<file path="src/rtl/exec_pkg.sv">
// Shared definitions for the execute stage: widths, opcode encodings and FSM states.
package exec_pkg;

  localparam int DATA_W = 8;
  localparam int AW     = 5;

  localparam logic [3:0] OP_ADD  = 4'd0;
  localparam logic [3:0] OP_SUB  = 4'd1;
  localparam logic [3:0] OP_AND  = 4'd2;
  localparam logic [3:0] OP_OR   = 4'd3;
  localparam logic [3:0] OP_XOR  = 4'd4;
  localparam logic [3:0] OP_SLL  = 4'd5;
  localparam logic [3:0] OP_SRL  = 4'd6;
  localparam logic [3:0] OP_SRA  = 4'd7;
  localparam logic [3:0] OP_SLT  = 4'd8;
  localparam logic [3:0] OP_SLTU = 4'd9;
  localparam logic [3:0] OP_MUL  = 4'd10;

  typedef enum logic {
    S_IDLE = 1'b0,
    S_MUL  = 1'b1
  } state_t;

  // Single-cycle ALU opcodes occupy the contiguous range ADD..SLTU.
  function automatic logic is_alu_op(input logic [3:0] op);
    return op <= OP_SLTU;
  endfunction

endpackage

</file>
<file path="src/rtl/mul_seq8.sv">
// Iterative shift-add multiplier; done and product are valid in the cycle of the final iteration.
module mul_seq8
  import exec_pkg::*;
#(
  parameter int DATA_W = exec_pkg::DATA_W
) (
  input  logic              clk,
  input  logic              rst,
  input  logic              start,
  input  logic [DATA_W-1:0] a,
  input  logic [DATA_W-1:0] b,
  output logic              done,
  output logic [DATA_W-1:0] product
);

  localparam int CW = $clog2(DATA_W + 1);

  logic [DATA_W-1:0] a_r;
  logic [DATA_W-1:0] b_r;
  logic [DATA_W-1:0] acc;
  logic [CW-1:0]     count;
  logic              running;
  logic [DATA_W-1:0] acc_next;

  // product exposes the accumulator including the current iteration so the
  // caller can capture the result on the same edge as the last step.
  assign acc_next = acc + (b_r[0] ? a_r : '0);
  assign product  = acc_next;
  assign done     = running && (count == CW'(DATA_W - 1));

  always_ff @(posedge clk) begin
    if (rst) begin
      a_r     <= '0;
      b_r     <= '0;
      acc     <= '0;
      count   <= '0;
      running <= 1'b0;
    end else if (start) begin
      a_r     <= a;
      b_r     <= b;
      acc     <= '0;
      count   <= '0;
      running <= 1'b1;
    end else if (running) begin
      acc   <= acc_next;
      a_r   <= a_r << 1;
      b_r   <= b_r >> 1;
      count <= count + CW'(1);
      if (done) begin
        running <= 1'b0;
      end
    end
  end

endmodule

</file>
<file path="src/rtl/exec_unit.sv">
// Execute stage: single-cycle ALU plus iterative multiply, with a registered
// one-cycle register-file writeback.
module exec_unit
  import exec_pkg::*;
#(
  parameter int DATA_W = exec_pkg::DATA_W,
  parameter int AW     = exec_pkg::AW
) (
  input  logic              clk,
  input  logic              rst,
  input  logic              in_valid,
  output logic              in_ready,
  input  logic [3:0]        op,
  input  logic [DATA_W-1:0] rs1_val,
  input  logic [DATA_W-1:0] rs2_val,
  input  logic [AW-1:0]     rd,
  output logic              wb_we,
  output logic [AW-1:0]     wb_addr,
  output logic [DATA_W-1:0] wb_data,
  output logic              busy,
  output logic              illegal_op
);

  state_t            state;
  logic [AW-1:0]     mul_rd;
  logic [DATA_W-1:0] alu_res;
  logic [2:0]        shamt;
  logic              accept;
  logic              mul_start;
  logic              mul_done;
  logic [DATA_W-1:0] mul_product;

  assign in_ready  = (state == S_IDLE);
  assign busy      = (state == S_MUL);
  assign accept    = in_valid && in_ready;
  assign mul_start = accept && (op == OP_MUL);
  assign shamt     = rs2_val[2:0];

  always_comb begin
    alu_res = '0;
    case (op)
      OP_ADD:  alu_res = rs1_val + rs2_val;
      OP_SUB:  alu_res = rs1_val - rs2_val;
      OP_AND:  alu_res = rs1_val & rs2_val;
      OP_OR:   alu_res = rs1_val | rs2_val;
      OP_XOR:  alu_res = rs1_val ^ rs2_val;
      OP_SLL:  alu_res = rs1_val << shamt;
      OP_SRL:  alu_res = rs1_val >> shamt;
      OP_SRA:  alu_res = $signed(rs1_val) >>> shamt;
      OP_SLT:  alu_res = {{(DATA_W-1){1'b0}}, ($signed(rs1_val) < $signed(rs2_val))};
      OP_SLTU: alu_res = {{(DATA_W-1){1'b0}}, (rs1_val < rs2_val)};
      default: alu_res = '0;
    endcase
  end

  mul_seq8 #(
    .DATA_W (DATA_W)
  ) u_mul (
    .clk     (clk),
    .rst     (rst),
    .start   (mul_start),
    .a       (rs1_val),
    .b       (rs2_val),
    .done    (mul_done),
    .product (mul_product)
  );

  // Writes to x0 are computed but never reach the register file; the address
  // and data registers only move when a real write is issued.
  always_ff @(posedge clk) begin
    if (rst) begin
      state      <= S_IDLE;
      mul_rd     <= '0;
      wb_we      <= 1'b0;
      wb_addr    <= '0;
      wb_data    <= '0;
      illegal_op <= 1'b0;
    end else begin
      wb_we      <= 1'b0;
      illegal_op <= 1'b0;
      case (state)
        S_IDLE: begin
          if (accept) begin
            if (op == OP_MUL) begin
              state  <= S_MUL;
              mul_rd <= rd;
            end else if (is_alu_op(op)) begin
              if (rd != '0) begin
                wb_we   <= 1'b1;
                wb_addr <= rd;
                wb_data <= alu_res;
              end
            end else begin
              illegal_op <= 1'b1;
            end
          end
        end
        S_MUL: begin
          if (mul_done) begin
            state <= S_IDLE;
            if (mul_rd != '0) begin
              wb_we   <= 1'b1;
              wb_addr <= mul_rd;
              wb_data <= mul_product;
            end
          end
        end
        default: state <= S_IDLE;
      endcase
    end
  end

endmodule

</file>
<file path="config.mk">
export PLATFORM = ihp-sg13g2
export DESIGN_NAME = exec_unit
export DESIGN_NICKNAME = d
export VERILOG_FILES = /design/src/rtl/exec_pkg.sv /design/src/rtl/mul_seq8.sv /design/src/rtl/exec_unit.sv
export SDC_FILE = /design/constraint.sdc
export NUM_CORES = 1
export LEC_CHECK = 0
export BUFFER_PORTS_ARGS = -buffer_cell sg13g2_buf_2
export CELL_PAD_IN_SITES_DETAIL_PLACEMENT = 1
export CELL_PAD_IN_SITES_GLOBAL_PLACEMENT = 1
export CORE_ASPECT_RATIO = 0.8
export CORE_MARGIN = 30
export CORE_UTILIZATION = 48
export CTS_CLUSTER_DIAMETER = 40
export DETAILED_ROUTE_END_ITERATION = 6
export GPL_ROUTABILITY_DRIVEN = 0
export GPL_TIMING_DRIVEN = 0
export PLACE_DENSITY = 0.93
export SKIP_CTS_REPAIR_TIMING = 1
export SLEW_MARGIN = 10
export SYNTH_ARGS = -nofsm -noshare
export SYNTH_HDL_FRONTEND = slang
export SYNTH_HIERARCHICAL = 1
export SYNTH_SLANG_ARGS = --single-unit
</file>
<file path="constraint.sdc">
create_clock -name clk -period 2.2 [get_ports clk]
set_clock_uncertainty 0.1 [all_clocks]
set_input_delay 0.33 -clock clk [delete_from_list [all_inputs] [get_ports clk]]
set_output_delay 0.33 -clock clk [all_outputs]
set_load 0.1 [all_outputs]
</file>
==> results of run 1 <==
state kept, by name (all words and copies together) (netlist names):
name,flops
mul_rd,5
u_mul/running,1
illegal_op,1
wb_we,1
busy,1
u_mul/acc,8
u_mul/count,4
wb_data,8
u_mul/a_r,8
wb_addr,5
u_mul/b_r,8
where the power goes:
| part | internal [uW] | switching (uW) |
|---|---|---|
| sequential | 1260 | 9.44 |
| combinational | 162 | 296 |
| clock | 310 | 253 |
| total | 1730 | 559 |
metrics by stage:
stage / area [sq um] / hold slack, ns / std cells / setup slack [ns]
6_report: 10100 / 0.191 / 820 / 0.109
5_1_grt: 10100 / 0.194 / 820 / -0.0599
4_1_cts: 10100 / 0.190 / 816 / -0.284
3_5_place_dp: 9820 / 0.182 / 801 / -0.468
3_3_place_gp: 9530 / 0.175 / 762 / -0.0661
2_1_floorplan: 9170 / 0.183 / 722 / 0.347
cells by family (layout without fill, tap and decap cells):
logic type / after synthesis / in the layout / share of synthesized area [%]
compound gates: 174 / 174 / 20.0
xor+xnor: 34 / 34 / 5.59
buf+inv: 80 / 178 / 8.02
flops: 50 / 50 / 27.8
mux: 42 / 42 / 9.81
other cells: 2 / 50 / 0.165
simple gates: 292 / 292 / 28.6
layout make-up:
type	count	area, sq um
clock inverter	6	32.7
clock buffer	9	212
fill	1408	8160
inverter	25	147
sequential	50	2450
multi-input combinational	542	5670
buffer	55	564
timing repair buffer	83	684
tie	50	363
worst max-delay path by stage:
| stage | slack, ns | endpoint | depth (start not counted) |
|---|---|---|---|
| after floorplan | 0.35 | u_mul/a_r[1]$_SDFFE_PP0P_ | 10 |
| after global placement | -0.07 | u_mul/b_r[3]$_SDFFE_PP0P_ | 10 |
| after detailed placement | -0.47 | u_mul/b_r[4]$_SDFFE_PP0P_ | 14 |
| after CTS | -0.28 | u_mul/b_r[4]$_SDFFE_PP0P_ | 14 |
| after global routing | -0.06 | wb_data[7]$_SDFFE_PP0P_ | 10 |
| final | 0.11 | wb_data[4]$_SDFFE_PP0P_ | 12 |
tightest hold or removal path, delay by kind of cell (launching register included):
kind / cells / cell delay, ns
flops: 1 / 0.18
simple gates: 1 / 0.04
compound gates: 1 / 0.04
cell usage in the layout (no fill, tap or decap), types with 5 or more instances in the layout:
cell type,Yosys,final
nand2_1,87,87
mux2_1,35,35
inv_1,23,27
a21oi_1,77,76
xnor2_1,23,23
tiehi,2,50
nor4_1,11,11
a21o_1,15,15
dfrbpq_1,50,50
nor2_1,53,52
a221oi_1,20,20
or2_1,8,8
nor3_1,20,19
o21ai_1,53,53
and3_1,8,8
nand3_1,21,21
buf_1,23,61
buf_8,3,12
or3_1,5,5
nand4_1,11,11
xor2_1,11,11
mux4_1,5,5
buf_4,5,5
nand2b_1,21,20
buf_2,23,68
a22oi_1,7,7
nor2b_1,10,10
and2_1,25,25
routing by layer:
metal | routed length, microns | vias to the layer above | share of wire (%) | GRT usage (%)
Metal1 | - | 2627 | - | -
Metal2 | 12100 | 2583 | 48 | 20.8
Metal3 | 11400 | 267 | 46 | 13.9
Metal4 | 1450 | 10 | 5.8 | 0.272
Metal5 | 72 | - | 0.29 | 0
==> out/metrics.cfg, run 1 <==
[timing]
fmax_mhz = 478
setup-tns-final_ns = 0
drv_fanout = 0
min_period_ns = 2.09
slew_viol_final = 0
finalHoldViolCount = 0
relSlewSlack_pct = 79.8
worstMarginPinSlew_ns = 0.506
setup_viol = 0
timing.final.crit_share_pct = 95.1

[critical_path]
crit_start = rs2_val[2]
path_delay_family = compound AO/OA/AOI/OAI gates
rr_endpoint = wb_data[7]$_SDFFE_PP0P_
startpoint_type = input port
arrival_ns = 2.05
r2r_slack_ns = 0.12
worstPathCellList = buf_2, buf_8, buf_1, inv_2, buf_1, a221oi_1, a21oi_2, and2_1, buf_4, xnor2_1, a221oi_1, o21ai_1
worstPathRequired_ns = 2.16
cp_max_fo = 8
r2r_start = u_mul/b_r[0]$_SDFFE_PP0P_
critPathBufInv = 6
cp_slowest_cell = a221oi_1
path_class = input port to register
r2r_cells = 11
slowest_delay_ns = 0.32
end_kind = register

[min_path]
min_to = wb_data[3]$_SDFFE_PP0P_
hold_path_depth = 2
hp-class = register to register
min_from = wb_data[3]$_SDFFE_PP0P_

[synthesis]
synthTopCellsByCount = nand2_1, a21oi_1, nor2_1, o21ai_1, dfrbpq_1
synthCells = 674
yosysSeqAreaShare_pct = 27.8
ys_types = 42
ys_warn_count = 4
synth_top_cell_by_area = dfrbpq_1
netlist.area_leader.share_pct = 27.8
synthTopCellsByArea = dfrbpq_1, a21oi_1, mux2_1
synth.most_common_cell = nand2_1
synth_area_per_cell_sq_um = 13.1
netlist_area_sq_um = 8820
yosys_register_bits = 50
synthFlopType = dfrbpq_1

[route]
vias = 5487
drt_iter0_markers = 494
viasPerCell = 6.69
drt_pass1_iterations = 5
ant_nets = 0
wl_per_cell_microns = 30.5
route.detailed.drc = 0
drt-total-wl_mm = 25.0

[pwr]
peakVddDrop_mv = 5.71
powerDensity_nw_per_um2 = 226
power_uw = 2290
leakage_uw = 0.456

[place]
port_buffers = 40
hpwl_mm = 20.4

[floorplan]
start_util_pct = 48.2
die_w_microns = 212
io_pins = 45
floorplan.rows = 32
die_area_sq_um = 38300
taps = 0
die_h_microns = 181
core-area_sq_um = 18300

[clocking]
cts_tree = built
cts_made_buffers = 9
ctsHtreeMaxLevel = 3
cts.sinks = 50
cts_root_buf = buf_8
insertion_delay_ns = 0.18
clk_transition_reported_paths_ns = 0.03
clockBufferDepth = 2

[status]
status = complete, no violations

[finish]
nets = 844
drive_gt1_share_pct = 12.9
diodes = 0
fin_util_pct = 55.4
area_growth_pct = 14.8

[global_routing]
overflow = 0
grt_usage_pct = 8.55
grt_pass1_wl_mm = 38.5
grt_pass1_vias = 5447
antenna_found_initial = 0
grt_max_degree = 9

[flow_run]
maxCapViolCount = 0

Power figures use the tool's default switching activity.
==> inputs of run 2 (changes only) <==
--- a/config.mk
+++ b/config.mk
@@ -15,7 +15,7 @@
 export DETAILED_ROUTE_END_ITERATION = 6
 export GPL_ROUTABILITY_DRIVEN = 0
 export GPL_TIMING_DRIVEN = 0
-export PLACE_DENSITY = 0.93
+export PLACE_DENSITY_LB_ADDON = 0.1
 export SKIP_CTS_REPAIR_TIMING = 1
 export SLEW_MARGIN = 10
 export SYNTH_ARGS = -nofsm -noshare
==> out/metrics.cfg, run 2 (synthesis gave the netlist of run 1 again) <==
[route]
viasPerCell = 6.44  ; -3.7%
wl_per_cell_microns = 30.2  ; -1.1%
drt_pass1_iterations = 4  ; -1
vias = 5276  ; -3.8%
drt-total-wl_mm = 24.7  ; -1.3%
route.detailed.drc = 0  ; unchanged
ant_nets = 0  ; unchanged
drt_iter0_markers = 305  ; -38%

[finish]
multi_input_comb_area_sq_um = 5670  ; about the same
fill_cells = 1371  ; -2.6%
final_common_cell = nand2_1
diodes = 0  ; unchanged
final_area_sq_um = 10100  ; about the same
register_area_sq_um = 2450  ; unchanged
drive_gt1_share_pct = 13.2  ; +0.26 points
most-common-layout-cells = nand2_1, a21oi_1, buf_2
nets = 843  ; -0.12%
fin_cells = 819  ; -0.12%
area_growth_pct = 14.7  ; about the same

[floorplan]
floorplan.rows = 32  ; unchanged
core-area_sq_um = 18300  ; unchanged
die_h_microns = 181  ; unchanged
taps = 0  ; unchanged
start_util_pct = 48.2  ; unchanged
die_w_microns = 212  ; unchanged
die_area_sq_um = 38300  ; unchanged
io_pins = 45  ; unchanged

[timing]
fin_worst_hold_slack_ns = 0.192  ; +0.00176 ns
setup_viol = 0  ; unchanged
layout_setup_ws_ns = 0.0747  ; -0.0340 ns
finalHoldViolCount = 0  ; unchanged
relSlewSlack_pct = 83.0  ; +3.2 points
min_period_ns = 2.13  ; +0.0340 ns
timing.final.crit_share_pct = 96.6  ; +1.5 points
slew_viol_final = 0  ; unchanged
fmax_mhz = 471  ; -1.6%
worstMarginPinSlew_ns = 0.427  ; -0.0793 ns
drv_fanout = 0  ; unchanged

[critical_path]
cp_max_fo = 8  ; unchanged
path_class = input port to register
arrival_ns = 2.08  ; +0.03 ns
end_kind = register
startpoint_type = input port
worstPathRequired_ns = 2.15  ; about the same

[pwr]
peakVddDrop_mv = 5.60  ; -2.0%
powerDensity_nw_per_um2 = 225  ; -0.37%
power_uw = 2280  ; -0.39%
leakage_uw = 0.467  ; +2.4%

[clocking]
clockBufferDepth = 2  ; unchanged
clk_transition_reported_paths_ns = 0.03  ; about the same
ctsHtreeMaxLevel = 3  ; unchanged
cts_tree = built
cts.sinks = 50  ; unchanged
cts_root_buf = buf_8
insertion_delay_ns = 0.18  ; about the same
cts_made_buffers = 9  ; unchanged

[global_routing]
grt_max_degree = 9  ; unchanged
overflow = 0  ; unchanged
grt_pass1_vias = 5432  ; -0.28%
grt_usage_pct = 8.42  ; -0.13 points
grt_pass1_wl_mm = 37.9  ; -1.6%
antenna_found_initial = 0  ; unchanged

[min_path]
hp-class = register to register

[place]
place_area_sq_um = 9820  ; unchanged
dp_slack_ns = -0.471  ; -0.00277 ns
hpwl_mm = 20.4  ; about the same
dp_cells = 801  ; unchanged
port_buffers = 40  ; unchanged

[status]
status = complete, no violations

[flow_run]
maxCapViolCount = 0  ; unchanged

==> run 2: cell count changes in the layout (fill, tap and decap cells not counted) <==
cell     change
a21oi_1      +1
inv_2        +1
inv_1        -1
buf_1        -3
buf_2        +1
a21oi_2      -1
buf_4        +1
==> run 2: final cells by class <==
class / count / share of cell area, %
Inverter: 25 / 1.47
Sequential cell: 50 / 24.2
Timing Repair Buffer: 82 / 6.78
Multi-Input combinational cell: 542 / 56.0
Clock buffer: 9 / 2.10
Buffer: 55 / 5.57
Tie cell: 50 / 3.58
Clock inverter: 6 / 0.323
==> run 2: metal layers <==
metal,vias to the layer above,wire [microns],GRT usage (%),share of wire [%]
Metal1,2628,-,-,-
Metal2,2484,11900,19.8,48
Metal3,164,11700,14.2,47
Metal4,0,1160,0.204,4.7
Metal5,-,0,0,0
==> run 2: critical path, stage by stage <==
cell	delay (ns)
buf_2	0.07
buf_8	0.08
buf_1	0.23
inv_4	0.06
buf_4	0.09
buf_1	0.17
o21ai_1	0.26
a21oi_2	0.14
and2_1	0.10
buf_4	0.09
xnor2_1	0.10
a221oi_1	0.27
o21ai_1	0.10
==> run 2: report_power, final <==
group          total [uW]  internal (uW)  switching, uW
sequential           1270           1260           9.09
combinational         453            162            291
clock                 559            310            249
==> run 2: path summary, 6_finish.rpt <==
check | from | to | slack (ns) | depth (start not counted)
hold / removal | wb_data[3]$_SDFFE_PP0P_ | wb_data[3]$_SDFFE_PP0P_ | 0.19 | 2
setup / recovery | rs2_val[1] | wb_data[4]$_SDFFE_PP0P_ | 0.07 | 13
setup reg to reg | u_mul/a_r[4]$_SDFFE_PP0P_ | wb_data[6]$_SDFFE_PP0P_ | 0.16 | 11
hold reg to reg | wb_data[3]$_SDFFE_PP0P_ | wb_data[3]$_SDFFE_PP0P_ | 0.19 | 2
==> run 2: per-stage QoR <==
| stage | TNS, ns | util, % |
|---|---|---|
| after CTS | -2.46 | 55.0 |
| after floorplan | 0 | - |
| final | 0 | 55.3 |
| after global placement | -1.40 | 52.1 |
| after global routing | -0.0143 | 55.3 |
| after detailed placement | -6.23 | 53.7 |
==> inputs of run 3 (changes only) <==
--- a/config.mk
+++ b/config.mk
@@ -17,7 +17,7 @@
 export GPL_TIMING_DRIVEN = 0
 export PLACE_DENSITY_LB_ADDON = 0.1
 export SKIP_CTS_REPAIR_TIMING = 1
-export SLEW_MARGIN = 10
+export SLEW_MARGIN = 20
 export SYNTH_ARGS = -nofsm -noshare
 export SYNTH_HDL_FRONTEND = slang
 export SYNTH_HIERARCHICAL = 1
==> constraint.sdc (replaced) <==
create_clock -name clk -period 2.2 [get_ports clk]
set_clock_uncertainty 0.1 [all_clocks]
set_input_delay 0.44 -clock clk [delete_from_list [all_inputs] [get_ports clk]]
set_output_delay 0.44 -clock clk [all_outputs]
set_load 0.1 [all_outputs]
==> out/metrics.cfg, run 3 (synthesis gave the netlist of run 1 again) <==
[status]
status = complete, no violations

[clocking]
clk_transition_reported_paths_ns = 0.03  ; about the same
cts.sinks = 50  ; unchanged
cts_root_buf = buf_8
cts_tree = built
insertion_delay_ns = 0.18  ; about the same
cts_made_buffers = 9  ; unchanged
ctsHtreeMaxLevel = 3  ; unchanged
clockBufferDepth = 2  ; unchanged

[timing]
drv_fanout = 0  ; unchanged
finalHoldViolCount = 0  ; unchanged
fin_worst_hold_slack_ns = 0.192  ; +0.0000570 ns
rsz0062_at_grt = no
timing.final.crit_share_pct = 96.9  ; +0.32 points
min_period_ns = 2.13  ; +0.00702 ns
slew_viol_final = 0  ; unchanged
worstMarginPinSlew_ns = 0.431  ; +0.00391 ns
setup_viol = 0  ; unchanged
relSlewSlack_pct = 82.8  ; -0.16 points
fmax_mhz = 469  ; -0.33%

[min_path]
hp-class = register to register
hold_path_depth = 2  ; unchanged
min_from = wb_data[3]$_SDFFE_PP0P_
min_to = wb_data[3]$_SDFFE_PP0P_

[global_routing]
grt_max_degree = 9  ; unchanged
overflow = 0  ; unchanged
antenna_found_initial = 0  ; unchanged
grt_usage_pct = 8.42  ; unchanged
grt_pass1_vias = 5432  ; unchanged
grt_pass1_wl_mm = 37.9  ; unchanged

[route]
ant_nets = 0  ; unchanged
drt_iter0_markers = 352  ; +15%
wl_per_cell_microns = 30.2  ; +0.16%
vias = 5328  ; +0.99%
drt-total-wl_mm = 24.9  ; +0.77%
wl_metal3_mm = 11.6  ; -0.26%
wl_metal2_mm = 12.1  ; +1.7%
route.detailed.drc = 0  ; unchanged
wl_metal4_mm = 1.18  ; +1.7%
viasPerCell = 6.47  ; +0.37%
drt_pass1_iterations = 5  ; +1

[floorplan]
io_pins = 45  ; unchanged
core-area_sq_um = 18300  ; unchanged
die_w_microns = 212  ; unchanged
floorplan.rows = 32  ; unchanged
die_area_sq_um = 38300  ; unchanged
die_h_microns = 181  ; unchanged
start_util_pct = 48.2  ; unchanged
taps = 0  ; unchanged

[critical_path]
end_kind = register
r2r_start = u_mul/a_r[4]$_SDFFE_PP0P_
r2r_cells = 11  ; unchanged
path_class = input port to register
cp_max_fo = 8  ; unchanged
arrival_ns = 2.09  ; about the same
worstPathRequired_ns = 2.15  ; about the same
startpoint_type = input port
rr_endpoint = wb_data[6]$_SDFFE_PP0P_
r2r_slack_ns = 0.16  ; about the same

[place]
hpwl_mm = 20.4  ; unchanged
port_buffers = 40  ; unchanged
place_area_sq_um = 9820  ; unchanged

[pwr]
powerDensity_nw_per_um2 = 224  ; -0.28%
leakage_uw = 0.463  ; -0.97%
peakVddDrop_mv = 5.57  ; -0.61%

[finish]
diodes = 0  ; unchanged
fill_cells = 1377  ; +0.44%
area_growth_pct = 15.3
nets = 848  ; +0.59%
drive_gt1_share_pct = 13.8  ; +0.65 points
final_common_cell = nand2_1
most-common-layout-cells = nand2_1, a21oi_1, buf_2
fin_util_pct = 55.6  ; +0.26 points
final_area_sq_um = 10200  ; +0.47%

[flow_run]
maxCapViolCount = 0  ; unchanged

## run 3: where the power goes
| group | internal [uW] | switching (uW) | total [uW] |
|---|---|---|---|
| sequential | 1260 | 9.10 | 1270 |
| combinational | 164 | 294 | 459 |
| clock | 310 | 247 | 558 |
| total | 1730 | 551 | 2280 |
## run 3: cell type report
class	instances	area, sq um	area share (%)
Multi-Input combinational cell	542	5670	55.7
Sequential cell	50	2450	24.1
Timing Repair Buffer	87	729	7.17
Buffer	55	568	5.58
Tie cell	50	363	3.57
Clock buffer	9	212	2.09
Inverter	25	149	1.46
Clock inverter	6	32.7	0.321
## run 3: worst max-delay path, cell delays in order
cell and delay, ns:
buf_2 0.07, buf_8 0.08, buf_2 0.15, inv_4 0.04
buf_4 0.10, buf_1 0.19, a21oi_1 0.10, o21ai_1 0.22
and2_1 0.14, buf_4 0.10, xnor2_1 0.08, a221oi_1 0.28
o21ai_1 0.10
## run 3: stage by stage
step | power [uW] | setup TNS [ns] | cells | setup slack (ns)
floorplan | 1590 | 0 | 722 | 0.347
global placement | 1690 | -2.92 | 762 | -0.256
detailed placement | 1720 | -9.62 | 801 | -0.581
CTS | 2280 | -4.12 | 816 | -0.381
global route | 2360 | 0 | 824 | 0.00624
finish | 2280 | 0 | 824 | 0.0677
## run 3: routing by layer
layer	part of all wire (%)	GRT usage (%)
Metal3	47	14.2
Metal5	0	0
Metal2	49	19.8
Metal4	4.7	0.204
## run 3: worst max path at each step
stage / start / endpoint / slack (ns) / cells after the start
after CTS: op[2] / u_mul/b_r[4]$_SDFFE_PP0P_ / -0.38 / 14
after global placement: op[2] / u_mul/b_r[4]$_SDFFE_PP0P_ / -0.26 / 10
after global routing: rs2_val[1] / wb_data[4]$_SDFFE_PP0P_ / 0.006 / 13
after detailed placement: op[2] / u_mul/b_r[4]$_SDFFE_PP0P_ / -0.58 / 14
final: rs2_val[1] / wb_data[4]$_SDFFE_PP0P_ / 0.07 / 13
after floorplan: busy$_SDFF_PP0_ / u_mul/a_r[1]$_SDFFE_PP0P_ / 0.35 / 10
